Note: the PDK is modified. The flow below ran on ASAP7 with modified .lib files, in which the cells' delays, pin capacitances and power were randomly rescaled. The results are therefore not those of the original ASAP7. The other PDK files (.lef, .gds, wire RC) are unchanged.

<file path="src/rtl/pattern_scan_pkg.sv">
// Shared definitions for the pattern scan controller: FSM state encoding,
// datapath widths and small mask helpers used by the top level.
package pattern_scan_pkg;

  localparam int PAT_W       = 4;
  localparam int DATA_W      = 8;
  localparam int NUM_OFFSETS = DATA_W - PAT_W + 1;

  localparam logic [2:0] LAST_OFFSET = 3'(NUM_OFFSETS - 1);

  typedef enum logic [2:0] {
    IDLE,
    ACCEPT,
    SCAN,
    REPORT,
    DONE
  } state_t;

  // Index of the lowest set bit; 0 when no bit is set.
  function automatic logic [2:0] lowest_set(input logic [NUM_OFFSETS-1:0] m);
    logic [2:0] idx;
    idx = 3'd0;
    for (int k = NUM_OFFSETS - 1; k >= 0; k--) begin
      if (m[k]) idx = 3'(k);
    end
    return idx;
  endfunction

  // Number of set bits in an offset mask.
  function automatic logic [2:0] count_ones(input logic [NUM_OFFSETS-1:0] m);
    logic [2:0] n;
    n = 3'd0;
    for (int k = 0; k < NUM_OFFSETS; k++) begin
      n = n + {2'b00, m[k]};
    end
    return n;
  endfunction

endpackage

</file>
<file path="src/rtl/pattern_scan_ctrl_if.sv">
// Bundle of the configuration, byte-input and result handshake signals of
// pattern_scan_ctrl. master = byte source / result consumer, slave = controller.
interface pattern_scan_ctrl_if #(
  parameter int CNT_W = 8
);
  import pattern_scan_pkg::*;

  logic                   cfg_we;
  logic [PAT_W-1:0]       cfg_pattern;
  logic                   start;
  logic                   in_valid;
  logic                   in_ready;
  logic [DATA_W-1:0]      in_data;
  logic                   in_last;
  logic                   res_valid;
  logic                   res_ready;
  logic                   res_hit;
  logic [NUM_OFFSETS-1:0] res_mask;
  logic [2:0]             res_offset;
  logic [CNT_W-1:0]       match_count;
  logic                   busy;
  logic                   done;

  modport master (
    output cfg_we, cfg_pattern, start, in_valid, in_data, in_last, res_ready,
    input  in_ready, res_valid, res_hit, res_mask, res_offset, match_count,
           busy, done
  );

  modport slave (
    input  cfg_we, cfg_pattern, start, in_valid, in_data, in_last, res_ready,
    output in_ready, res_valid, res_hit, res_mask, res_offset, match_count,
           busy, done
  );

endinterface

</file>
<file path="src/rtl/pattern_cmp4.sv">
// Combinational 4-bit window/pattern equality comparator, shared by the
// scan controller across all alignment offsets.
module pattern_cmp4 (
  input  logic [3:0] i_window,
  input  logic [3:0] i_pattern,
  output logic       o_match
);

  assign o_match = (i_window == i_pattern);

endmodule

</file>
<file path="src/rtl/pattern_scan_ctrl.sv">
// Pattern scan sequencing controller. Accepts bytes over valid/ready, walks a
// single 4-bit comparator across the five offsets of each byte (one per
// cycle), reports the hit mask / lowest offset and keeps a saturating match
// count per session.
// Optional build macro PATTERN_SCAN_EARLY_EXIT_EN: stop scanning a byte at
// its first matching offset and report only that offset.
module pattern_scan_ctrl
  import pattern_scan_pkg::*;
#(
  parameter int CNT_W = 8
) (
  input logic                clk,
  input logic                rst,
  pattern_scan_ctrl_if.slave bus
);

  localparam int SUM_W = CNT_W + 3;
  localparam logic [SUM_W-1:0] CNT_MAX = {3'b000, {CNT_W{1'b1}}};

  state_t                 r_state;
  state_t                 w_state_next;

  logic [PAT_W-1:0]       r_pattern;
  logic [DATA_W-1:0]      r_byte;
  logic                   r_last;
  logic [2:0]             r_offset;
  logic [NUM_OFFSETS-1:0] r_mask;
  logic [CNT_W-1:0]       r_count;
  logic                   r_in_ready;
  logic                   r_res_valid;
  logic                   r_busy;
  logic                   r_done;

  logic [DATA_W-1:0]      w_shifted;
  logic [PAT_W-1:0]       w_window;
  logic                   w_match;
  logic [NUM_OFFSETS-1:0] w_sel;
  logic                   w_scan_exit;
  logic                   w_accept;
  logic                   w_res_hs;
  logic [SUM_W-1:0]       w_count_sum;
  logic [CNT_W-1:0]       w_count_sat;

  // Window mux: the current offset selects which 4 bits feed the comparator.
  assign w_shifted = r_byte >> r_offset;
  assign w_window  = w_shifted[PAT_W-1:0];

  pattern_cmp4 u_cmp (
    .i_window  (w_window),
    .i_pattern (r_pattern),
    .o_match   (w_match)
  );

  // One-hot decode of the offset, used to set the matching mask bit.
  genvar gi;
  generate
    for (gi = 0; gi < NUM_OFFSETS; gi++) begin : g_sel
      assign w_sel[gi] = (r_offset == 3'(gi));
    end
  endgenerate

`ifdef PATTERN_SCAN_EARLY_EXIT_EN
  assign w_scan_exit = w_match || (r_offset == LAST_OFFSET);
`else
  assign w_scan_exit = (r_offset == LAST_OFFSET);
`endif

  assign w_accept = (r_state == ACCEPT) && bus.in_valid;
  assign w_res_hs = (r_state == REPORT) && bus.res_ready;

  assign w_count_sum = SUM_W'(r_count) + SUM_W'(count_ones(r_mask));
  assign w_count_sat = (w_count_sum > CNT_MAX) ? {CNT_W{1'b1}}
                                               : w_count_sum[CNT_W-1:0];

  // State register.
  always_ff @(posedge clk) begin
    if (rst) begin
      r_state <= IDLE;
    end else begin
      r_state <= w_state_next;
    end
  end

  // Next-state logic.
  always_comb begin
    w_state_next = r_state;
    case (r_state)
      IDLE:    if (bus.start) w_state_next = ACCEPT;
      ACCEPT:  if (bus.in_valid) w_state_next = SCAN;
      SCAN:    if (w_scan_exit) w_state_next = REPORT;
      REPORT:  if (bus.res_ready) w_state_next = r_last ? DONE : ACCEPT;
      DONE:    w_state_next = IDLE;
      default: w_state_next = IDLE;
    endcase
  end

  // Datapath and registered status outputs (decoded from the next state so
  // they line up with the state they describe).
  always_ff @(posedge clk) begin
    if (rst) begin
      r_pattern   <= '0;
      r_byte      <= '0;
      r_last      <= 1'b0;
      r_offset    <= '0;
      r_mask      <= '0;
      r_count     <= '0;
      r_in_ready  <= 1'b0;
      r_res_valid <= 1'b0;
      r_busy      <= 1'b0;
      r_done      <= 1'b0;
    end else begin
      r_in_ready  <= (w_state_next == ACCEPT);
      r_res_valid <= (w_state_next == REPORT);
      r_busy      <= (w_state_next != IDLE);
      r_done      <= (w_state_next == DONE);

      if (r_state == IDLE && bus.cfg_we) r_pattern <= bus.cfg_pattern;
      if (r_state == IDLE && bus.start)  r_count   <= '0;

      if (w_accept) begin
        r_byte   <= bus.in_data;
        r_last   <= bus.in_last;
        r_offset <= '0;
        r_mask   <= '0;
      end

      if (r_state == SCAN) begin
        // Mask is cleared on accept, so with early exit only one bit can land.
        if (w_match) r_mask <= r_mask | w_sel;
        if (!w_scan_exit) r_offset <= r_offset + 3'd1;
      end

      if (w_res_hs) r_count <= w_count_sat;
    end
  end

  assign bus.in_ready    = r_in_ready;
  assign bus.res_valid   = r_res_valid;
  assign bus.res_mask    = r_mask;
  assign bus.res_hit     = |r_mask;
  assign bus.res_offset  = lowest_set(r_mask);
  assign bus.match_count = r_count;
  assign bus.busy        = r_busy;
  assign bus.done        = r_done;

endmodule

</file>
<file path="src/flat_wrapper.sv">
// flat-port wrapper written by rule: the top's interface ports become plain ports
module pattern_scan_ctrl_flat import pattern_scan_pkg::*;
#(
  parameter int CNT_W = 8
)
  (clk, rst, bus_cfg_we, bus_cfg_pattern, bus_start, bus_in_valid, bus_in_data, bus_in_last, bus_res_ready, bus_in_ready, bus_res_valid, bus_res_hit, bus_res_mask, bus_res_offset, bus_match_count, bus_busy, bus_done);
  pattern_scan_ctrl_if #(.CNT_W(CNT_W)) bus_i ();
  input logic clk;
  input logic rst;
  input wire logic [$bits(bus_i.cfg_we)-1:0] bus_cfg_we;
  input wire logic [$bits(bus_i.cfg_pattern)-1:0] bus_cfg_pattern;
  input wire logic [$bits(bus_i.start)-1:0] bus_start;
  input wire logic [$bits(bus_i.in_valid)-1:0] bus_in_valid;
  input wire logic [$bits(bus_i.in_data)-1:0] bus_in_data;
  input wire logic [$bits(bus_i.in_last)-1:0] bus_in_last;
  input wire logic [$bits(bus_i.res_ready)-1:0] bus_res_ready;
  output wire logic [$bits(bus_i.in_ready)-1:0] bus_in_ready;
  output wire logic [$bits(bus_i.res_valid)-1:0] bus_res_valid;
  output wire logic [$bits(bus_i.res_hit)-1:0] bus_res_hit;
  output wire logic [$bits(bus_i.res_mask)-1:0] bus_res_mask;
  output wire logic [$bits(bus_i.res_offset)-1:0] bus_res_offset;
  output wire logic [$bits(bus_i.match_count)-1:0] bus_match_count;
  output wire logic [$bits(bus_i.busy)-1:0] bus_busy;
  output wire logic [$bits(bus_i.done)-1:0] bus_done;
  assign bus_i.cfg_we = bus_cfg_we;
  assign bus_i.cfg_pattern = bus_cfg_pattern;
  assign bus_i.start = bus_start;
  assign bus_i.in_valid = bus_in_valid;
  assign bus_i.in_data = bus_in_data;
  assign bus_i.in_last = bus_in_last;
  assign bus_i.res_ready = bus_res_ready;
  assign bus_in_ready = bus_i.in_ready;
  assign bus_res_valid = bus_i.res_valid;
  assign bus_res_hit = bus_i.res_hit;
  assign bus_res_mask = bus_i.res_mask;
  assign bus_res_offset = bus_i.res_offset;
  assign bus_match_count = bus_i.match_count;
  assign bus_busy = bus_i.busy;
  assign bus_done = bus_i.done;
  pattern_scan_ctrl #(.CNT_W(CNT_W)) u_core (.clk(clk), .rst(rst), .bus(bus_i));
endmodule
</file>
<file path="config.mk">
export PLATFORM = asap7
export DESIGN_NAME = pattern_scan_ctrl_flat
export DESIGN_NICKNAME = d
export VERILOG_FILES = /design/src/rtl/pattern_scan_pkg.sv /design/src/rtl/pattern_scan_ctrl_if.sv /design/src/rtl/pattern_cmp4.sv /design/src/rtl/pattern_scan_ctrl.sv /design/src/flat_wrapper.sv
export SDC_FILE = /design/constraint.sdc
export NUM_CORES = 1
export LEC_CHECK = 0
export BUFFER_PORTS_ARGS = -buffer_cell BUFx2_ASAP7_75t_R
export CAP_MARGIN = 20
export CORE_MARGIN = 1
export CORE_UTILIZATION = 38
export CORNER = TC
export CTS_CLUSTER_DIAMETER = 30
export DETAILED_ROUTE_END_ITERATION = 8
export PLACE_DENSITY = 0.67
export SLEW_MARGIN = 15
export SYNTH_ARGS = -nofsm -noshare
export SYNTH_HDL_FRONTEND = slang
export SYNTH_SLANG_ARGS = --single-unit
export TC_NLDM_LIB_FILES = /design/modified/asap7sc7p5t_AO_RVT_TT_nldm_211120.lib /design/modified/asap7sc7p5t_INVBUF_RVT_TT_nldm_220122.lib /design/modified/asap7sc7p5t_OA_RVT_TT_nldm_211120.lib /design/modified/asap7sc7p5t_SIMPLE_RVT_TT_nldm_211120.lib /design/modified/asap7sc7p5t_SEQ_RVT_TT_nldm_220123.lib
</file>
<file path="constraint.sdc">
# times in ps, capacitances in fF
create_clock -name clk -period 780 [get_ports clk]
set_clock_uncertainty 15 [all_clocks]
set_input_delay 78 -clock clk [delete_from_list [all_inputs] [get_ports clk]]
set_output_delay 78 -clock clk [all_outputs]
set_load 5 [all_outputs]
</file>
<file path="asap7_excerpts/config.mk">
# Some lines of asap7/config.mk
# The design's config.mk overrides what is set with ?=.
export DONT_USE_CELLS          = *x1p*_ASAP7* *xp*_ASAP7*
export DONT_USE_CELLS          += SDF* ICG*
export IO_PLACER_H             ?= M4
export IO_PLACER_V             ?= M5
export MIN_ROUTING_LAYER       ?= M2
export MIN_CLK_ROUTING_LAYER   ?= M4
export MAX_ROUTING_LAYER       ?= M7
</file>
<file path="asap7_excerpts/tech.lef">
# Some lines of asap7/lef/asap7_tech_1x_201209.lef
LAYER M2
  TYPE ROUTING ;
  DIRECTION HORIZONTAL ;
  WIDTH 0.018 ;
  PITCH 0.045 0.036 ;
END M2
LAYER M3
  TYPE ROUTING ;
  DIRECTION VERTICAL ;
  PITCH 0.036 ;
  WIDTH 0.018 ;
END M3
LAYER M4
  TYPE ROUTING ;
  DIRECTION HORIZONTAL ;
  PITCH 0.048 ;
  WIDTH 0.024 ;
END M4
LAYER M5
  TYPE ROUTING ;
  DIRECTION VERTICAL ;
  PITCH 0.048 ;
  WIDTH 0.024 ;
END M5
LAYER M6
  TYPE ROUTING ;
  DIRECTION HORIZONTAL ;
  PITCH 0.064 ;
  WIDTH 0.032 ;
END M6
LAYER M7
  TYPE ROUTING ;
  DIRECTION VERTICAL ;
  PITCH 0.064 ;
  WIDTH 0.032 ;
  TYPE ROUTING ;
  DIRECTION VERTICAL ;
END M7
# Some lines of asap7/lef/asap7sc7p5t_28_R_1x_220121a.lef
SITE asap7sc7p5t
  CLASS CORE ;
  SIZE 0.054 BY 0.270 ;
END asap7sc7p5t
</file>
<file path="asap7_excerpts/setRC.tcl">
# Some lines of asap7/setRC.tcl
# kohm/um and fF/um, for estimates until the routed wires are extracted.
set_layer_rc -layer M2 -resistance 4.62311E-02 -capacitance 1.84542E-01
set_layer_rc -layer M3 -resistance 3.63251E-02 -capacitance 1.53955E-01
set_layer_rc -layer M4 -resistance 2.03083E-02 -capacitance 1.89434E-01
set_layer_rc -layer M5 -resistance 1.93005E-02 -capacitance 1.71593E-01
set_layer_rc -layer M6 -resistance 1.18619E-02 -capacitance 1.76146E-01
set_layer_rc -layer M7 -resistance 1.25311E-02 -capacitance 1.47030E-01
set_wire_rc -signal -resistance 3.23151E-02 -capacitance 1.73323E-01
set_wire_rc -clock -resistance 5.13971E-02 -capacitance 1.44549E-01
</file>
<file path="asap7_excerpts/modified/cells.lib">
/* Modified .lib (not the original ASAP7 values) */
/* Excerpt of the modified library that the flow read. It holds, for a selection of cell families,
   the type with the most total area after synthesis of run 1. It also covers part of the worst
   setup path after synthesis of run 1. Delay tables are given for some arcs of that path, cut to
   the rows and columns near its slews and loads. Of an arc's conditions, only those that set its
   delay on the path are kept. Further tables are examples, with their first few index points only.
   Units and nominal conditions, the same in each file, are given once. Everything else is left out.
   */
/* /design/modified/asap7sc7p5t_AO_RVT_TT_nldm_211120.lib (modified) */
library (asap7sc7p5t_AO_RVT_TT_nldm_211120) {
  delay_model : table_lookup;
  capacitive_load_unit (1,ff);
  leakage_power_unit : "1pW";
  time_unit : "1ps";
  voltage_unit : "1V";
  input_threshold_pct_fall : 50;
  input_threshold_pct_rise : 50;
  nom_voltage : 0.7;
  output_threshold_pct_fall : 50;
  output_threshold_pct_rise : 50;
  slew_lower_threshold_pct_fall : 10;
  slew_lower_threshold_pct_rise : 10;
  slew_upper_threshold_pct_fall : 90;
  slew_upper_threshold_pct_rise : 90;
  lu_table_template (delay_template_7x7_x1) {
    variable_1 : input_net_transition;
    variable_2 : total_output_net_capacitance;
  }
  cell (AO21x1_ASAP7_75t_R) {
    area : 0.08748;
    leakage_power () {
      value : 61.8798;
    }
    pin (Y) {
      direction : output;
      function : "(A1 * A2) + (B)";
      max_capacitance : 46.08;
    }
    pin (A1) {
      direction : input;
      capacitance : 0.789555;
      rise_capacitance : 0.789555;
      fall_capacitance : 0.77742;
    }
    pin (A2) {
      direction : input;
      capacitance : 0.809428;
      rise_capacitance : 0.809428;
      fall_capacitance : 0.808846;
    }
    pin (B) {
      direction : input;
      capacitance : 0.810447;
      rise_capacitance : 0.801604;
      fall_capacitance : 0.810447;
    }
  }
  cell (AOI21x1_ASAP7_75t_R) {
    area : 0.11664;
    pin (Y) {
      direction : output;
      function : "(!A1 * !B) + (!A2 * !B)";
      max_capacitance : 23.04;
      timing () {
        related_pin : "B";
        timing_sense : negative_unate;
        timing_type : combinational;
        when : "(A1 * !A2)";
        cell_fall (delay_template_7x7_x1) {
          index_1 ("40, 80, 160");
          index_2 ("1.44, 2.88");
          values ( \
            "31.1504, 40.7598", \
            "41.4793, 54.7592", \
            "55.4176, 73.4862" \
          );
        }
      }
    }
    pin (A1) {
      direction : input;
      capacitance : 1.57978;
      rise_capacitance : 1.56034;
      fall_capacitance : 1.57978;
    }
    pin (A2) {
      direction : input;
      capacitance : 1.36787;
      rise_capacitance : 1.36787;
      fall_capacitance : 1.3667;
    }
    pin (B) {
      direction : input;
      capacitance : 1.61081;
      rise_capacitance : 1.61081;
      fall_capacitance : 1.60801;
    }
  }
}
/* /design/modified/asap7sc7p5t_INVBUF_RVT_TT_nldm_220122.lib (modified) */
library (asap7sc7p5t_INVBUF_RVT_TT_nldm_211120) {
  lu_table_template (delay_template_7x7_x1) {
    variable_1 : input_net_transition;
    variable_2 : total_output_net_capacitance;
  }
  cell (BUFx6f_ASAP7_75t_R) {
    area : 0.1458;
    leakage_power () {
      value : 233.285;
    }
    pin (Y) {
      direction : output;
      function : "A";
      max_capacitance : 184.32;
      timing () {
        related_pin : "A";
        timing_sense : positive_unate;
        timing_type : combinational;
        cell_rise (delay_template_7x7_x1) {
          index_1 ("5, 10, 20");
          index_2 ("2.88, 5.76");
          values ( \
            "16.5985, 19.3348", \
            "18.5545, 21.2851", \
            "22.2898, 25.0094" \
          );
        }
      }
    }
    pin (A) {
      direction : input;
      capacitance : 1.43142;
      rise_capacitance : 1.43001;
      fall_capacitance : 1.43142;
    }
  }
  cell (INVx1_ASAP7_75t_R) {
    area : 0.04374;
    leakage_power () {
      value : 24.0446;
    }
    pin (Y) {
      direction : output;
      function : "!A";
      max_capacitance : 46.08;
      timing () {
        related_pin : "A";
        timing_sense : negative_unate;
        timing_type : combinational;
        cell_fall (delay_template_7x7_x1) {
          index_1 ("20, 40, 80, 160");
          index_2 ("0.72, 1.44, 2.88, 5.76, 11.52, 23.04");
          values ( \
            "17.2814, 22.8701, 31.4669, 47.3619, 79.3423, 142.844", \
            "22.69, 30.4766, 42.0373, 59.9338, 91.7501, 155.148", \
            "29.6813, 40.5576, 56.7662, 80.6137, 116.342, 179.82", \
            "38.5066, 53.4185, 75.865, 108.975, 157.541, 229.98" \
          );
        }
      }
    }
    pin (A) {
      direction : input;
      capacitance : 0.626127;
      rise_capacitance : 0.626127;
      fall_capacitance : 0.625843;
    }
  }
}
/* /design/modified/asap7sc7p5t_OA_RVT_TT_nldm_211120.lib (modified) */
library (asap7sc7p5t_OA_RVT_TT_nldm_211120) {
  lu_table_template (delay_template_7x7_x1) {
    variable_1 : input_net_transition;
    variable_2 : total_output_net_capacitance;
  }
  power_lut_template (power_template_7x7_x1) {
    variable_1 : input_transition_time;
    variable_2 : total_output_net_capacitance;
  }
  cell (OA211x2_ASAP7_75t_R) {
    area : 0.11664;
    leakage_power () {
      value : 82.3919;
    }
    pin (Y) {
      direction : output;
      function : "(A1 * B * C) + (A2 * B * C)";
      max_capacitance : 92.16;
      internal_power () {
        related_pin : "C";
        when : "(!A1 * A2 * B)";
        rise_power (power_template_7x7_x1) {
          index_1 ("5, 10");
          index_2 ("1.44, 2.88, 5.76");
          values ( \
            "0.1861, 0.192213, 0.200023", \
            "0.184151, 0.190401, 0.198748" \
          );
        }
      }
    }
    pin (A1) {
      direction : input;
      capacitance : 0.619877;
      rise_capacitance : 0.613566;
      fall_capacitance : 0.619877;
    }
    pin (A2) {
      direction : input;
      capacitance : 0.656473;
      rise_capacitance : 0.656147;
      fall_capacitance : 0.656473;
    }
    pin (B) {
      direction : input;
      capacitance : 0.500141;
      rise_capacitance : 0.500141;
      fall_capacitance : 0.492187;
    }
    pin (C) {
      direction : input;
      capacitance : 0.513657;
      rise_capacitance : 0.513657;
      fall_capacitance : 0.502737;
    }
  }
  cell (OAI22x1_ASAP7_75t_R) {
    area : 0.1458;
    pin (Y) {
      direction : output;
      function : "(!A1 * !A2) + (!B1 * !B2)";
      max_capacitance : 46.08;
      timing () {
        related_pin : "A2";
        timing_sense : negative_unate;
        timing_type : combinational;
        when : "(!A1 * B1 * !B2)";
        cell_rise (delay_template_7x7_x1) {
          index_1 ("40, 80, 160");
          index_2 ("0.72, 1.44");
          values ( \
            "32.0282, 39.3088", \
            "42.1306, 51.5287", \
            "55.9825, 68.4007" \
          );
        }
      }
    }
    pin (A1) {
      direction : input;
      capacitance : 1.35924;
      rise_capacitance : 1.33886;
      fall_capacitance : 1.35924;
    }
    pin (A2) {
      direction : input;
      capacitance : 1.53441;
      rise_capacitance : 1.53441;
      fall_capacitance : 1.53199;
    }
    pin (B1) {
      direction : input;
      capacitance : 1.24301;
      rise_capacitance : 1.24088;
      fall_capacitance : 1.24301;
    }
    pin (B2) {
      direction : input;
      capacitance : 1.42467;
      rise_capacitance : 1.42467;
      fall_capacitance : 1.405;
    }
  }
}
/* /design/modified/asap7sc7p5t_SIMPLE_RVT_TT_nldm_211120.lib (modified) */
library (asap7sc7p5t_SIMPLE_RVT_TT_nldm_211120) {
  lu_table_template (delay_template_7x7_x1) {
    variable_1 : input_net_transition;
    variable_2 : total_output_net_capacitance;
  }
  power_lut_template (power_template_7x7_x1) {
    variable_1 : input_transition_time;
    variable_2 : total_output_net_capacitance;
  }
  cell (AND2x2_ASAP7_75t_R) {
    area : 0.08748;
    leakage_power () {
      value : 122.825;
    }
    pin (Y) {
      direction : output;
      function : "(A * B)";
      max_capacitance : 92.16;
      timing () {
        related_pin : "B";
        timing_sense : positive_unate;
        timing_type : combinational;
        cell_rise (delay_template_7x7_x1) {
          index_1 ("40, 80, 160");
          index_2 ("1.44, 2.88, 5.76");
          values ( \
            "43.1947, 48.6208, 58.0358", \
            "53.1694, 58.6546, 68.1417", \
            "66.2828, 72.0698, 81.6186" \
          );
        }
      }
    }
    pin (A) {
      direction : input;
      capacitance : 0.517159;
      rise_capacitance : 0.517159;
      fall_capacitance : 0.50301;
    }
    pin (B) {
      direction : input;
      capacitance : 0.563165;
      rise_capacitance : 0.562847;
      fall_capacitance : 0.563165;
    }
  }
  cell (FAx1_ASAP7_75t_R) {
    area : 0.20412;
    leakage_power () {
      value : 152.776;
    }
    pin (CON) {
      direction : output;
      function : "(!A * !B) + (!A * !CI) + (!B * !CI)";
      max_capacitance : 46.08;
      timing () {
        related_pin : "B";
        timing_sense : negative_unate;
        timing_type : combinational;
        when : "(A * !CI)";
        cell_fall (delay_template_7x7_x1) {
          index_1 ("10, 20");
          index_2 ("2.88, 5.76, 11.52");
          values ( \
            "40.0235, 62.1016, 105.999", \
            "44.4848, 66.6332, 110.665" \
          );
        }
      }
    }
    pin (SN) {
      direction : output;
      function : "(A * B * !CI) + (A * !B * CI) + (!A * B * CI) + (!A * !B * !CI)";
      max_capacitance : 46.08;
    }
    pin (A) {
      direction : input;
      capacitance : 2.17408;
      rise_capacitance : 2.16972;
      fall_capacitance : 2.17408;
    }
    pin (B) {
      direction : input;
      capacitance : 2.37608;
      rise_capacitance : 2.37507;
      fall_capacitance : 2.37608;
    }
    pin (CI) {
      direction : input;
      capacitance : 1.77841;
      rise_capacitance : 1.77584;
      fall_capacitance : 1.77841;
    }
  }
  cell (NAND2x1_ASAP7_75t_R) {
    area : 0.08748;
    leakage_power () {
      value : 66.6019;
    }
    pin (Y) {
      direction : output;
      function : "(!A) + (!B)";
      max_capacitance : 46.08;
      timing () {
        related_pin : "A";
        timing_sense : negative_unate;
        timing_type : combinational;
        cell_rise (delay_template_7x7_x1) {
          index_1 ("5, 10, 20");
          index_2 ("0.72, 1.44, 2.88");
          values ( \
            "13.2827, 17.0769, 24.4772", \
            "15.4784, 19.3971, 26.7727", \
            "20.1609, 24.0058, 31.4728" \
          );
        }
      }
      internal_power () {
        related_pin : "B";
        rise_power (power_template_7x7_x1) {
          index_1 ("5, 10");
          index_2 ("0.72, 1.44");
          values ( \
            "0.133788, 0.13911", \
            "0.128524, 0.132694" \
          );
        }
      }
    }
    pin (A) {
      direction : input;
      capacitance : 1.18822;
      rise_capacitance : 1.18822;
      fall_capacitance : 1.14477;
    }
    pin (B) {
      direction : input;
      capacitance : 1.1884;
      rise_capacitance : 1.18661;
      fall_capacitance : 1.1884;
    }
  }
  cell (NOR2x1_ASAP7_75t_R) {
    area : 0.08748;
    leakage_power () {
      value : 54.9821;
    }
    pin (Y) {
      direction : output;
      function : "(!A * !B)";
      max_capacitance : 46.08;
    }
    pin (A) {
      direction : input;
      capacitance : 1.2517;
      rise_capacitance : 1.20468;
      fall_capacitance : 1.2517;
    }
    pin (B) {
      direction : input;
      capacitance : 1.27147;
      rise_capacitance : 1.27147;
      fall_capacitance : 1.26839;
    }
  }
  cell (NOR3x1_ASAP7_75t_R) {
    area : 0.16038;
    pin (Y) {
      direction : output;
      function : "(!A * !B * !C)";
      max_capacitance : 46.08;
      timing () {
        related_pin : "C";
        timing_sense : negative_unate;
        timing_type : combinational;
        cell_fall (delay_template_7x7_x1) {
          index_1 ("80, 160, 320");
          index_2 ("0.72, 1.44, 2.88, 5.76");
          values ( \
            "52.9833, 60.4723, 72.9929, 94.0146", \
            "73.0149, 82.8974, 99.4765, 127.686", \
            "102.261, 114.955, 137.433, 175.497" \
          );
        }
      }
    }
    pin (A) {
      direction : input;
      capacitance : 1.6448;
      rise_capacitance : 1.6448;
      fall_capacitance : 1.64095;
    }
    pin (B) {
      direction : input;
      capacitance : 1.59776;
      rise_capacitance : 1.53371;
      fall_capacitance : 1.59776;
    }
    pin (C) {
      direction : input;
      capacitance : 1.544;
      rise_capacitance : 1.47319;
      fall_capacitance : 1.544;
    }
  }
  cell (OR3x1_ASAP7_75t_R) {
    area : 0.08748;
    leakage_power () {
      value : 42.4782;
    }
    pin (Y) {
      direction : output;
      function : "(A) + (B) + (C)";
      max_capacitance : 46.08;
      timing () {
        related_pin : "C";
        timing_sense : positive_unate;
        timing_type : combinational;
        cell_fall (delay_template_7x7_x1) {
          index_1 ("10, 20, 40, 80");
          index_2 ("0.72, 1.44, 2.88, 5.76");
          values ( \
            "28.4925, 32.0174, 37.8486, 47.9058", \
            "30.5392, 34.0592, 39.8663, 49.9564", \
            "34.1534, 37.708, 43.5553, 53.617", \
            "39.3284, 43.0341, 49.0844, 59.3209" \
          );
        }
      }
    }
    pin (A) {
      direction : input;
      capacitance : 0.632915;
      rise_capacitance : 0.632915;
      fall_capacitance : 0.630671;
    }
    pin (B) {
      direction : input;
      capacitance : 0.591776;
      rise_capacitance : 0.579665;
      fall_capacitance : 0.591776;
    }
    pin (C) {
      direction : input;
      capacitance : 0.592082;
      rise_capacitance : 0.578841;
      fall_capacitance : 0.592082;
    }
  }
  cell (XNOR2x1_ASAP7_75t_R) {
    area : 0.17496;
    leakage_power () {
      value : 130.115;
    }
    pin (Y) {
      direction : output;
      function : "(A * B) + (!A * !B)";
      max_capacitance : 46.08;
    }
    pin (A) {
      direction : input;
      capacitance : 1.76269;
      rise_capacitance : 1.72418;
      fall_capacitance : 1.76269;
    }
    pin (B) {
      direction : input;
      capacitance : 1.75897;
      rise_capacitance : 1.74631;
      fall_capacitance : 1.75897;
    }
  }
  cell (XNOR2x2_ASAP7_75t_R) {
    area : 0.16038;
    pin (Y) {
      direction : output;
      function : "(A * B) + (!A * !B)";
      max_capacitance : 92.16;
      timing () {
        related_pin : "A";
        timing_sense : positive_unate;
        timing_type : combinational;
        when : "B";
        cell_rise (delay_template_7x7_x1) {
          index_1 ("40, 80");
          index_2 ("1.44, 2.88");
          values ( \
            "29.1902, 32.8717", \
            "35.3078, 39.1019" \
          );
        }
      }
    }
    pin (A) {
      direction : input;
      capacitance : 1.12828;
      rise_capacitance : 1.12334;
      fall_capacitance : 1.12828;
    }
    pin (B) {
      direction : input;
      capacitance : 1.0908;
      rise_capacitance : 1.0908;
      fall_capacitance : 0.969493;
    }
  }
}
/* /design/modified/asap7sc7p5t_SEQ_RVT_TT_nldm_220123.lib (modified) */
library (asap7sc7p5t_SEQ_RVT_TT_nldm_220123) {
  lu_table_template (delay_template_7x7) {
    variable_1 : input_net_transition;
    variable_2 : total_output_net_capacitance;
  }
  power_lut_template (passive_power_template_7x1) {
    variable_1 : input_transition_time;
  }
  cell (DFFHQNx1_ASAP7_75t_R) {
    area : 0.2916;
    leakage_power () {
      value : 105.679;
    }
    pin (QN) {
      direction : output;
      function : "IQN";
      max_capacitance : 46.08;
      timing () {
        related_pin : "CLK";
        timing_sense : non_unate;
        timing_type : rising_edge;
        cell_rise (delay_template_7x7) {
          index_1 ("5, 10, 20");
          index_2 ("2.88, 5.76");
          values ( \
            "85.9607, 105.124", \
            "88.456, 107.616", \
            "93.1487, 112.311" \
          );
        }
      }
    }
    pin (CLK) {
      direction : input;
      capacitance : 0.636146;
      rise_capacitance : 0.635786;
      fall_capacitance : 0.636146;
      internal_power () {
        when : "(!D * !QN)";
        fall_power (passive_power_template_7x1) {
          index_1 ("5, 10, 20");
          values ( \
            "0.378732, 0.376467, 0.372574" \
          );
        }
      }
    }
    pin (D) {
      direction : input;
      capacitance : 0.748821;
      rise_capacitance : 0.748821;
      fall_capacitance : 0.744646;
    }
    ff (IQN,IQNN) {
      clocked_on : "CLK";
      next_state : "!D";
    }
  }
}
</file>
(results with the modified .lib)
=== Yosys cells after proc, flatten, opt, wreduce, memory -nomap -nowiden ===
Cells that the tools add are included.

* $add $sub $neg: 6
* Magnitude comparators: 1
* Equality and inequality tests: 11
* Shift operators: 1
* Muxes and demuxes: 20
* Bitwise logic cells: 1
* Reductions and logical operators: 9

{| class="wikitable"
|+ Operators by type and width
! operator !! number
|-
| 3-bit 2-to-1 mux || 13
|-
| 8-bit 2-to-1 mux || 3
|-
| 3-bit by 2-bit == test with 1-bit output (second input constant) || 5
|-
| 5-bit 2-to-1 mux || 3
|-
| 3-bit case mux with 4 select lines || 1
|-
| 11-bit by 8-bit greater-than comparator with 1-bit output (second input constant) || 1
|-
| 3-bit by 1-bit adder with 3-bit output || 3
|-
| 8-bit by 3-bit adder with 9-bit output || 1
|-
| 3-bit by 1-bit == test with 1-bit output (second input constant) || 3
|-
| 8-bit by 3-bit >> shifter with 4-bit output || 1
|-
| 3-bit == test (second input constant) || 2
|-
| 3-bit logical NOT || 2
|-
| 5-bit OR || 1
|-
| 5-bit OR reduction || 1
|-
| 4-bit == test || 1
|-
| 1-bit logical AND || 4
|-
| 3-bit by 1-bit adder with 3-bit output (second input constant) || 1
|-
| 3-bit nonzero test || 1
|-
| 1-bit by 1-bit adder with 2-bit output || 1
|-
| 2-bit nonzero test || 1
|}

* Bits in registers: 36
* Bits of input ports: 19
* Output and inout bits: 21
* Logic and storage cells: 60

=== Depth between registers and ports, before layout ===
Gate-level depths: netlist of run 1.

* Depth in word-level cells: 8
* Depth in mapped cells: 15
* Depth with buffers taken out: 14

=== Cells and area by module ===
Synthesis of run 1 repeated with hierarchy kept, for this count alone.

* Cells, all modules: 238
* Area, all modules: 29.437 sq um

{| class="wikitable"
|+ Modules (own cells, without submodules)
! module !! instances !! cells an instance !! area each (sq um) !! seq. area each (sq um)
|-
| pattern_scan_ctrl || 1 || 233 || 28.635 || 10.206
|-
| pattern_cmp4 || 1 || 5 || 0.802 || 0.000
|}

=== Worst setup path after synthesis of run 1 ===
OpenSTA, ideal clock, no wires.

* Kind: reg2reg
* Start: register u_core.r_mask[2], in the netlist u_core.bus.res_mask[2]
* End: register u_core.r_count[4], in the netlist u_core.bus.match_count[4]
* Library setup time: 30.0 ps
* Arrival: 829.2 ps
* Data required time: 735.0 ps
* Setup slack: -94.3 ps
* Cell stages (with the launch flop): 15
* Path buffers: 0
* Clock period less this slack: 874.3 ps
* Cell sequence: DFFHQNx1 > INVx1 > FAx1 > NOR3x1 > NOR2x1 > XNOR2x2 > FAx1 > FAx1 > INVx1 > OR3x1 > OR3x1 > NOR2x1 > AOI21x1 > OAI22x1 > AND2x2

* Cells in the longest elaborated chain, start to end: 7

{| class="wikitable"
|+ RTL lines
! what !! RTL line !! RTL
|-
| start: declaration || pattern_scan_ctrl.sv:27 || <nowiki>logic [NUM_OFFSETS-1:0] r_mask;</nowiki>
|-
| start signal: assignment || pattern_scan_ctrl.sv:129 || <nowiki>if (w_match) r_mask <= r_mask | w_sel;</nowiki>
|-
| 3-bit by 1-bit adder with 3-bit output * (3 in series) || pattern_scan_pkg.sv:34 || <nowiki>n = n + {2'b00, m[k]};</nowiki>
|-
| 8-bit by 3-bit adder with 9-bit output * || pattern_scan_ctrl.sv:71 || <nowiki>assign w_count_sum = SUM_W'(r_count) + SUM_W'(count_ones(r_mask));</nowiki>
|-
| 11-bit by 8-bit greater-than comparator with 1-bit output || pattern_scan_ctrl.sv:72 || <nowiki>assign w_count_sat = (w_count_sum > CNT_MAX) ? {CNT_W{1'b1}}</nowiki>
|-
| 8-bit 2-to-1 mux * || pattern_scan_ctrl.sv:72 ||
|-
| 8-bit 2-to-1 mux * || pattern_scan_ctrl.sv:133 || <nowiki>if (w_res_hs) r_count <= w_count_sat;</nowiki>
|-
| end signal: assignment || pattern_scan_ctrl.sv:133 ||
|-
| end: declaration || pattern_scan_ctrl.sv:28 || <nowiki>logic [CNT_W-1:0] r_count;</nowiki>
|}

Mark *: on every way between the ends. The rest lies on a longest branch, timed or not.
A chain may end at the register's enable or synchronous reset.

=== Worst setup path in the final report of run 1 ===
* Start: register u_core.r_mask[4], in the netlist u_core.bus.res_mask[4]
* End: register u_core.r_count[0], in the netlist u_core.bus.match_count[0]

* Cells in the longest elaborated chain, start to end: 5

{| class="wikitable"
|+ RTL lines
! what !! RTL line
|-
| 3-bit by 1-bit adder with 3-bit output * || pattern_scan_pkg.sv:34
|-
| 8-bit by 3-bit adder with 9-bit output * || pattern_scan_ctrl.sv:71
|-
| 11-bit by 8-bit greater-than comparator with 1-bit output || pattern_scan_ctrl.sv:72
|-
| 8-bit 2-to-1 mux * || pattern_scan_ctrl.sv:72
|-
| 8-bit 2-to-1 mux * || pattern_scan_ctrl.sv:133
|}

Marks and branches as above.

=== Cells and area after synthesis of run 1, for the excerpt's cell types ===
{| class="wikitable"
|+ Instances and area
! cell !! number !! area of all instances (sq um)
|-
| DFFHQNx1 || 35 || 10.206
|-
| OA211x2 || 19 || 2.216
|-
| NAND2x1 || 21 || 1.837
|-
| AND2x2 || 18 || 1.575
|-
| NOR2x1 || 14 || 1.225
|-
| INVx1 || 27 || 1.181
|-
| AO21x1 || 13 || 1.137
|-
| OR3x1 || 12 || 1.050
|-
| OAI22x1 || 7 || 1.021
|-
| BUFx6f || 5 || 0.729
|-
| AOI21x1 || 6 || 0.700
|-
| FAx1 || 3 || 0.612
|-
| XNOR2x1 || 2 || 0.350
|-
| XNOR2x2 || 2 || 0.321
|-
| NOR3x1 || 1 || 0.160
|-
| other types (20) || 62 || 6.794
|-
| all cells || 247 || 31.114
|}

=== Worst setup path after synthesis of run 1, arc by arc ===
OpenSTA, ideal clock, no wires.

* Kind: reg2reg
* Launch clock arrival: 0.0 ps

{| class="wikitable"
|+ Arc by arc
! cell !! pins !! edges !! slew at the input (ps) !! load (fF) !! cell delay (ps) !! output arrival (ps)
|-
| DFFHQNx1 || CLK->QN || rise->rise || 0.0 || 4.24 || 92.5 || 92.5
|-
| INVx1 || A->Y || rise->fall || 69.5 || 8.42 || 91.3 || 183.8
|-
| FAx1 || A->CON || fall->rise || 115.9 || 2.20 || 76.2 || 259.9
|-
| NOR3x1 || C->Y || rise->fall || 102.4 || 1.94 || 71.5 || 331.4
|-
| NOR2x1 || B->Y || fall->rise || 72.0 || 1.12 || 38.4 || 369.9
|-
| XNOR2x2 || A->Y || rise->rise || 48.2 || 2.38 || 32.9 || 402.7
|-
| FAx1 || B->CON || rise->fall || 16.6 || 3.72 || 49.4 || 452.1
|-
| FAx1 || B->CON || fall->rise || 96.7 || 1.32 || 67.8 || 519.9
|-
| INVx1 || A->Y || rise->fall || 82.0 || 1.33 || 39.3 || 559.2
|-
| OR3x1 || C->Y || fall->fall || 45.0 || 1.96 || 40.5 || 599.7
|-
| OR3x1 || C->Y || fall->fall || 21.8 || 3.23 || 41.4 || 641.1
|-
| NOR2x1 || B->Y || fall->rise || 28.7 || 6.10 || 63.4 || 704.6
|-
| AOI21x1 || B->Y || rise->fall || 104.9 || 1.53 || 46.8 || 751.3
|-
| OAI22x1 || A2->Y || fall->rise || 56.0 || 0.56 || 34.3 || 785.6
|-
| AND2x2 || B->Y || rise->rise || 52.2 || 0.75 || 43.6 || 829.2
|}

* Arrival: 829.2 ps
* Data required time: 735.0 ps
* Setup slack: -94.3 ps

(results with the modified .lib)
==> results of run 1 <==
[worst max-delay path, delay by kind of cell (launching register included)]
kind	cells	cell delay, ps
AOI/OAI and AO/OA	3	136
xor gates and xnor gates	1	38
adders and majority gates	3	179
buffers and inverters	2	83
DFF	1	101
and+or+nand+nor	5	206
[synthesized netlist by cell type (3+ instances only)]
cell type	instances
DFFHQNx1	35
OAI22x1	7
OA211x2	19
NOR2x1	14
FAx1	3
OR2x2	9
BUFx6f	5
AO21x1	13
AND2x2	18
AND3x1	10
OR4x1	4
NAND2x1	21
AOI21x1	6
INVx1	27
AO32x1	4
OA21x2	12
OR3x1	12
BUFx2	5
[logic make-up after synthesis]
| kind of cell | Yosys count |
|---|---|
| adder cells (fa/ha/maj) | 4 |
| flip-flops | 35 |
| buffers and inverters | 41 |
| AO/OA/AOI/OAI | 66 |
| AND/OR/NAND/NOR | 95 |
| XOR/XNOR | 6 |
[worst max path at each step]
stage                                      endpoint  cells after the start  slack (ps)                   start
after floorplan           u_core.bus.match_count[2]                     13          -8  u_core.bus.res_mask[2]
after global placement    u_core.bus.match_count[2]                     13          17  u_core.bus.res_mask[4]
after detailed placement  u_core.bus.match_count[2]                     13           3  u_core.bus.res_mask[4]
after CTS                 u_core.bus.match_count[2]                     13           5  u_core.bus.res_mask[4]
after global routing      u_core.bus.match_count[0]                     14         -30  u_core.bus.res_mask[4]
final                     u_core.bus.match_count[0]                     14          -1  u_core.bus.res_mask[4]
[layout make-up]
cell class                      count  area (um2)  share of cell area
Multi-Input combinational cell    171        18.4               0.507
Sequential cell                    35        10.2               0.280
Timing Repair Buffer               49        3.81               0.105
Tap cell                           66        1.92              0.0529
Inverter                           30        1.46              0.0401
Clock buffer                        6       0.437              0.0120
Clock inverter                      2       0.117             0.00321
[state kept, by name, indices dropped and copies added, names as in the netlist]
name and cells:
u_core.bus.busy 1, u_core.bus.done 1, u_core.bus.in_ready 1, u_core.bus.match_count 8
u_core.bus.res_mask 5, u_core.bus.res_valid 1, u_core.r_byte 8, u_core.r_last 1
u_core.r_offset 3, u_core.r_pattern 4, u_core.r_state 2
[power breakdown]
part	total [mW]	switching, mW	internal, mW
logic	0.0283	0.0156	0.0127
registers	0.0402	0.00303	0.0372
clock network	0.0296	0.0217	0.00784
total	0.0981	0.0404	0.0577
[routing by layer]
layer	part of all wire	vias up	track usage	wire, um
M6	0	0	0	0
M7	0	-	0	0
M2	0.40	1252	0.124	226
M1	-	927	-	-
M3	0.50	100	0.118	285
M4	0.063	26	0.0214	36
M5	0.037	0	0.0212	21
[repair_timing]
action	4_1_cts	5_1_grt
pin swaps	1	7
endpoints found under the setup margin	1	4
setup buffers	0	4
hold buffers	0	0
==> impl_metrics.toml, run 1 <==
[run_status]
outcome = "finished, violations left"
violations = "negative setup slack"

[power]
leakage_nw = 19.5
vdd_drop_max_v = 0.000774
fin_total_pwr_uw = 98.1
p_per_area_mw_per_mm2 = 2700

[sta]
whs_ps = 36.2
tightest_slew_ps = 194
worst_slack_ps = -1.39
finalSetupViolations = 2
layout_min_cycle_time_ps = 781
relSlewSlack = 0.394
rsz0062_at_grt = "yes"
drv_slew = 0
hold_viol = 0
tns_ps = -1.76
fmax_mhz = 1280
finalCritPeriodShare = 1.00

[clock_network]
cts_resized = 0
clockBufferDepth = 2
root_buffer = "BUFx2"
cts_num_sinks = 35
clk_latency_ps = 65
clkTransAtPathRegs_ps = 45
cts_tree = "built"
ctsHtreeMaxLevel = 2
cts_buffers = 5

[flow_run]
cap_violations = 0

[hold_path]
hold_path_class = "in -> reg"
holdPathEnd = "u_core.r_offset[2]"
hold_depth = 2
holdCritStartpoint = "rst"

[placed_design]
portBuffers = 39
place_area_um2 = 35.2
place_congestion = 0.508
dp_hpwl_um = 429
placed_cells = 345
place_ws_ps = 2.88

[worst_setup_path]
r2r_start = "u_core.bus.res_mask[4]"
startpoint_type = "register"
crit_type = "reg -> reg"
cpPeakStageDelay_ps = 101
required_ps = 810
arrival_ps = 811
crit_path_end_kind = "register"
r2r-end = "u_core.bus.match_count[0]"
regToRegSetupSlack_ps = -1
critPathMaxFanout = 4
crit_chain = "INVx2 > FAx1 > OA21x2 > NOR2x1 > XNOR2x2 > FAx1 > FAx1 > INVx1 > OR3x1 > OR3x2 > NOR2x2 > AOI21x1 > OAI22x1 > AND2x2"
reg2reg_depth = 14
cp_slowest_cell = "DFFHQNx1"
cpMostUsedCell = "FAx1"

[routing]
vias = 2305
post_drt_wl_per_cell_um = 1.59
wirelength_um = 570
ant_nets = 0
drc = 0
via_per_inst = 6.42
drt_iter0_drc = 62
drt_first_pass_iters = 3

[synth]
synth_compound_area_frac = 0.243
synth-simple-area-share = 0.290
synth_top_area_frac = 0.328
syn_area_um2 = 31.1
synth.avg_cell_area_um2 = 0.126
synthFlopType = "DFFHQNx1"
synth_comb_area_leader = "simple AND/OR/NAND/NOR gates"
async_reset_ff_frac = 0
synth-seq-cells = 35
synthesis.nets = 269
synthCells = 247
synth.top_cells.by_area = "DFFHQNx1, OA211x2, NAND2x1, AND2x2, NOR2x1"
synthAdderAreaFrac = 0.0239
synth_cell_types = 35
ys_seq_area_frac = 0.328
ys.warnings.count = 1
yosys.area.top_type = "DFFHQNx1"
synthXorXnorAreaFrac = 0.0319

[finish]
final_area_um2 = 36.4
nets = 314
utilization = 0.453
drive_above_1_share = 0.461
area_delta_synth_final_pct = 17.0
fin_cells = 359
final_common_cell = "BUFx2"
antenna_cells = 0
n_fill_cell = 432
mostFrequentLayoutCells = "BUFx2, DFFHQNx1, INVx1"

[grt]
overflow = 0
grt_pass1_vias = 2180
grt_usage = 0.0584
grt_pass1_wl_um = 946
grt_max_degree = 22

[floorplan]
design.die.area_um2 = 122
core_um2 = 80.4
fp-row-count = 33
io_pins = 40
die_h_um = 11.0
start_util = 0.387
die_width_um = 11.0
Power figures use the tool's default switching activity.
==> run 2, diff against run 1 <==
--- a/config.mk
+++ b/config.mk
@@ -8,13 +8,15 @@
 export BUFFER_PORTS_ARGS = -buffer_cell BUFx2_ASAP7_75t_R
 export CAP_MARGIN = 20
 export CORE_MARGIN = 1
-export CORE_UTILIZATION = 38
+export CORE_UTILIZATION = 51
 export CORNER = TC
 export CTS_CLUSTER_DIAMETER = 30
 export DETAILED_ROUTE_END_ITERATION = 8
-export PLACE_DENSITY = 0.67
+export PLACE_DENSITY = 0.84
 export SLEW_MARGIN = 15
 export SYNTH_ARGS = -nofsm -noshare
 export SYNTH_HDL_FRONTEND = slang
+export SYNTH_HIERARCHICAL = 1
+export SYNTH_MINIMUM_KEEP_SIZE = 0
 export SYNTH_SLANG_ARGS = --single-unit
 export TC_NLDM_LIB_FILES = /design/modified/asap7sc7p5t_AO_RVT_TT_nldm_211120.lib /design/modified/asap7sc7p5t_INVBUF_RVT_TT_nldm_220122.lib /design/modified/asap7sc7p5t_OA_RVT_TT_nldm_211120.lib /design/modified/asap7sc7p5t_SIMPLE_RVT_TT_nldm_211120.lib /design/modified/asap7sc7p5t_SEQ_RVT_TT_nldm_220123.lib
(results with the modified .lib)
==> impl_metrics.toml, run 2 <==
[sta]
tightest_slew_ps = 218
relSlewSlack = 0.318
fmax_mhz = 1350
finalSetupViolations = 0
whs_ps = 31.8
layout_min_cycle_time_ps = 741
finalCritPeriodShare = 0.950
tns_ps = 0
rsz0062_at_grt = "no"
drv_slew = 0
worst_slack_ps = 39.1
hold_viol = 0

[routing]
via_per_inst = 6.51
drt_first_pass_iters = 4
drc = 0
vias = 2187
drt_iter0_drc = 45
post_drt_wl_per_cell_um = 1.51
wirelength_um = 507
ant_nets = 0

[worst_setup_path]
arrival_ps = 788
regToRegSetupSlack_ps = 39
r2r_start = "u_core/bus.res_mask[1]"
crit_path_end_kind = "register"
critPathMaxFanout = 4
setup.worst_path.start = "u_core/bus.res_mask[1]"
required_ps = 827
crit_type = "reg -> reg"
startpoint_type = "register"

[clock_network]
clk_latency_ps = 65
ctsHtreeMaxLevel = 2
clkTransAtPathRegs_ps = 45
cts_num_sinks = 35
clockBufferDepth = 2
cts_tree = "built"
cts_hold_buf = 0
root_buffer = "BUFx2"
cts_buffers = 5

[finish]
fin_cells = 336
nets = 303
mostFrequentLayoutCells = "BUFx2, DFFHQNx1, INVx1"
final_area_um2 = 34.3
drive_above_1_share = 0.443
antenna_cells = 0
area_delta_synth_final_pct = 16.6
final_common_cell = "BUFx2"
utilization = 0.623
n_fill_cell = 328

[placed_design]
place_congestion = 0.514
portBuffers = 39
place_ws_ps = -28.6
placed_cells = 325
place_area_um2 = 33.5
dp_hpwl_um = 395

[power]
fin_total_pwr_uw = 92.7
p_per_area_mw_per_mm2 = 2700
vdd_drop_max_v = 0.000627
leakage_nw = 18.6

[grt]
m4_usage = 0.0315
grt_usage = 0.0744
grt_pass1_wl_um = 873
overflow = 0
gr-usage-m2 = 0.159
grt_util_m3 = 0.140
top_usage_layer = "M2"
grt_pass1_vias = 2066
grt_max_degree = 26

[synth]
synthCells = 238
synth-seq-cells = 35
syn_area_um2 = 29.4
synth_cell_types = 36
synthesis.nets = 260
ys_seq_area_frac = 0.347
synthFlopType = "DFFHQNx1"
synth.top_cells.by_area = "DFFHQNx1, OA211x2, AND2x2, AO21x1, INVx1"
netlist_top_cells_count = "DFFHQNx1, INVx1, AND2x2, AO21x1, OA211x2"
ys.warnings.count = 34
synth-simple-area-share = 0.230
synth.avg_cell_area_um2 = 0.124
yosysMostFrequentCell = "DFFHQNx1"
async_reset_ff_frac = 0
synth_compound_area_frac = 0.266
synth_comb_area_leader = "compound AO/OA/AOI/OAI gates"
yosys.area.top_type = "DFFHQNx1"
synth_top_area_frac = 0.347
synthXorXnorAreaFrac = 0.0505
synthAdderAreaFrac = 0.0253

[floorplan]
io_pins = 40
die_width_um = 9.60
core_um2 = 55.1
design.die.area_um2 = 92.1
start_util = 0.534
fp-row-count = 27
die_h_um = 9.60

[flow_run]
cap_violations = 0

[run_status]
outcome = "finished clean"

[hold_path]
holdCritStartpoint = "bus_res_ready"
hold_path_class = "in -> reg"
## run 2: changes by cell type in the layout (fill, tap and decap cells not counted), sizes merged, moves of 3 or more
cell   before  now
NAND2      21   17
OA21       12    4
INV        32   37
XNOR2       4    7
AO21       13   21
OAI22       7    0
NOR2       15    7
BUF        55   52
OR3        12    8
AO32        4    9
## run 2: kinds of logic (layout without fill, tap and decap cells)
logic type      after synthesis  in the layout
compound gates               70             70
flops                        35             35
xor+xnor                      9              9
buf+inv                      45             89
fa+ha+maj                     4              4
simple gates                 75             75
## run 2: metal layers
metal / wire (um) / vias to the layer above
M7: 0 / -
M6: 0 / 0
M5: 25 / 0
M4: 48 / 23
M3: 235 / 118
M2: 196 / 1145
M1: - / 901
## run 2: what timing repair did
item / 4_1_cts / 5_1_grt
gates resized for setup: 0 / 0
setup endpoints to repair: 5 / 0
setup buffers: 3 / 0
## run 2: area by class of cell
class	count	area, um2	area share
inverters	36	1.76	0.0514
clock buffers	7	0.510	0.0149
flip-flops and latches	35	10.2	0.297
multi-input cells	158	16.8	0.490
well taps	54	1.57	0.0459
clock inverters	1	0.0729	0.00212
repair buffers	45	3.37	0.0981
## run 2: final timing paths
kind                                    end  cells past startpoint
hold / removal            u_core/r_state[2]                      2
setup / recovery  u_core/bus.match_count[6]                     12
hold reg to reg           u_core/r_state[2]                      2
setup reg to reg  u_core/bus.match_count[6]                     12
## run 2: worst max-delay path: stages (launching register included)
cell and delay [ps]:
DFFHQNx1 106, INVx3 43, FAx1 92, FAx1 124
BUFx3 40, NAND2x2 17, FAx1 54, INVx1 32
MAJx2 46, OR4x1 40, XNOR2x2 27, AO21x1 39
AO32x1 61
## run 2: power breakdown
part	switching [mW]	internal [mW]
Clock	0.0215	0.00891
Combinational	0.0124	0.0104
Sequential	0.00233	0.0371
Total	0.0363	0.0564
==> run 3, diff against run 2 <==
--- a/config.mk
+++ b/config.mk
@@ -5,10 +5,10 @@
 export SDC_FILE = /design/constraint.sdc
 export NUM_CORES = 1
 export LEC_CHECK = 0
+export ABC_AREA = 1
 export BUFFER_PORTS_ARGS = -buffer_cell BUFx2_ASAP7_75t_R
 export CAP_MARGIN = 20
-export CORE_MARGIN = 1
-export CORE_UTILIZATION = 51
+export CORE_UTILIZATION = 52
 export CORNER = TC
 export CTS_CLUSTER_DIAMETER = 30
 export DETAILED_ROUTE_END_ITERATION = 8
(results with the modified .lib)
==> impl_metrics.toml, run 3 <==
[clock_network]
clockBufferDepth = 2
cts_hold_buf = 0
root_buffer = "BUFx2"
clkTransAtPathRegs_ps = 52
cts_tree = "built"
cts_resized = 0
postCtsSetupRepairBufs = 1
cts_num_sinks = 35
clk_latency_ps = 69
cts_buffers = 5
ctsHtreeMaxLevel = 2

[synth]
async_reset_ff_frac = 0
synthesis.nets = 295
synth.avg_cell_area_um2 = 0.120
netlist_top_cells_count = "INVx1, DFFHQNx1, OR3x1"
synth-seq-cells = 35
synthFlopType = "DFFHQNx1"
yosysMostFrequentCell = "INVx1"
synth.top_cells.by_area = "DFFHQNx1, OA21x2, OR3x1, INVx1, NAND2x1"
yosys.area.top_type = "DFFHQNx1"
synth_cell_types = 39
synthCells = 273
synth_top_area_frac = 0.312
syn_area_um2 = 32.7
ys.warnings.count = 34
ys_seq_area_frac = 0.312

[worst_setup_path]
startpoint_type = "register"
critPathMaxFanout = 5
crit_path_end_kind = "register"
required_ps = 808
arrival_ps = 779
crit_type = "reg -> reg"

[floorplan]
die_h_um = 9.93
fp-row-count = 29
core_um2 = 61.7
die_width_um = 9.93
start_util = 0.530
design.die.area_um2 = 98.6
io_pins = 40

[finish]
multi_input_area_um2 = 19.0
n_fill_cell = 343
final-seq-area_um2 = 10.2
final_common_cell = "BUFx2"
mostFrequentLayoutCells = "BUFx2, INVx1, DFFHQNx1"
drive_above_1_share = 0.413
fin_cells = 373
antenna_cells = 0
nets = 336
area_delta_synth_final_pct = 15.2

[routing]
via_per_inst = 6.15
ant_nets = 0
drt_first_pass_iters = 2
vias = 2295
drc = 0
post_drt_wl_per_cell_um = 1.47
drt_iter0_drc = 37
wirelength_um = 549

[grt]
grt_pass1_wl_um = 949
grt_usage = 0.0736
overflow = 0
grt_pass1_vias = 2261
grt_max_degree = 20

[sta]
rsz0062_at_grt = "no"
tns_ps = 0
fmax_mhz = 1330
finalSetupViolations = 0
drv_slew = 0
layout_min_cycle_time_ps = 750
relSlewSlack = 0.441
finalCritPeriodShare = 0.962
hold_viol = 0
tightest_slew_ps = 179

[run_status]
outcome = "finished clean"

[hold_path]
hold_path_class = "in -> reg"

[placed_design]
dp_hpwl_um = 434
place_congestion = 0.559
portBuffers = 39
placed_cells = 364

[flow_run]
cap_violations = 0

[power]
p_per_area_mw_per_mm2 = 2560
leakage_nw = 19.8
vdd_drop_max_v = 0.000665
==> run 3: path summary, 6_finish.rpt <==
kind                                                start                   endpoint  slack (ps)  cells after the start
worst max-delay path               u_core/bus.res_mask[0]  u_core/bus.match_count[6]          30                     12
worst min-delay path                       bus_in_data[0]           u_core/r_byte[0]          34                      2
worst max register to register     u_core/bus.res_mask[0]  u_core/bus.match_count[6]          30                     12
worst min register to register  u_core/bus.match_count[6]  u_core/bus.match_count[6]          94                      2
==> run 3: metrics by stage <==
| step | hold slack [ps] | cell area (um2) | power [mW] | util | setup slack [ps] |
|---|---|---|---|---|---|
| floorplan | 87.6 | 32.7 | 0.0620 | - | 9.98 |
| global placement | 92.3 | 36.8 | 0.0656 | 0.595 | 28.9 |
| detailed placement | 95.1 | 36.8 | 0.0658 | 0.595 | 10.4 |
| CTS | 32.8 | 37.7 | 0.0969 | 0.611 | 33.4 |
| global route | 29.5 | 37.7 | 0.0999 | 0.611 | 0.602 |
| finish | 33.9 | 37.7 | 0.0964 | 0.611 | 29.9 |
==> run 3: area by class of cell <==
cell class,count,area share
Timing Repair Buffer,43,0.0847
Multi-Input combinational cell,173,0.504
Clock buffer,5,0.00967
Sequential cell,35,0.271
Inverter,56,0.0731
Clock inverter,3,0.0128
Tap cell,58,0.0449
==> run 3: critical path, stage by stage, from the launching register on <==
cell,delay [ps]
DFFHQNx1,96
INVx1,55
FAx1,139
FAx1,124
BUFx3,38
NAND2x2,27
FAx1,45
AND2x2,57
OAI21x1,27
XOR2x2,33
NAND2x1,20
NAND2x1,18
AOI21x1,28
==> run 3: layer usage <==
metal  share of wire  wire [um]  up-vias  GRT usage
M5             0.044         24        0     0.0302
M7                 0          0        -          0
M2              0.38        209     1213      0.155
M6                 0          0        0          0
M1                 -          -      952          -
M3              0.50        274      102      0.151
M4             0.075         41       28     0.0211
==> run 3: cells by family after synthesis <==
| family | count (synthesis) | synth area share |
|---|---|---|
| AND/OR/NAND/NOR | 92 | 0.279 |
| AO/OA/AOI/OAI | 65 | 0.218 |
| buffers and inverters | 65 | 0.107 |
| flip-flops | 35 | 0.312 |
| XOR/XNOR | 12 | 0.0606 |
| adder cells (fa/ha/maj) | 4 | 0.0227 |
==> run 3: where the power goes <==
part	total (mW)	internal (mW)	switching, mW
clock	0.0321	0.00773	0.0244
combinational	0.0253	0.00968	0.0156
sequential	0.0390	0.0371	0.00183
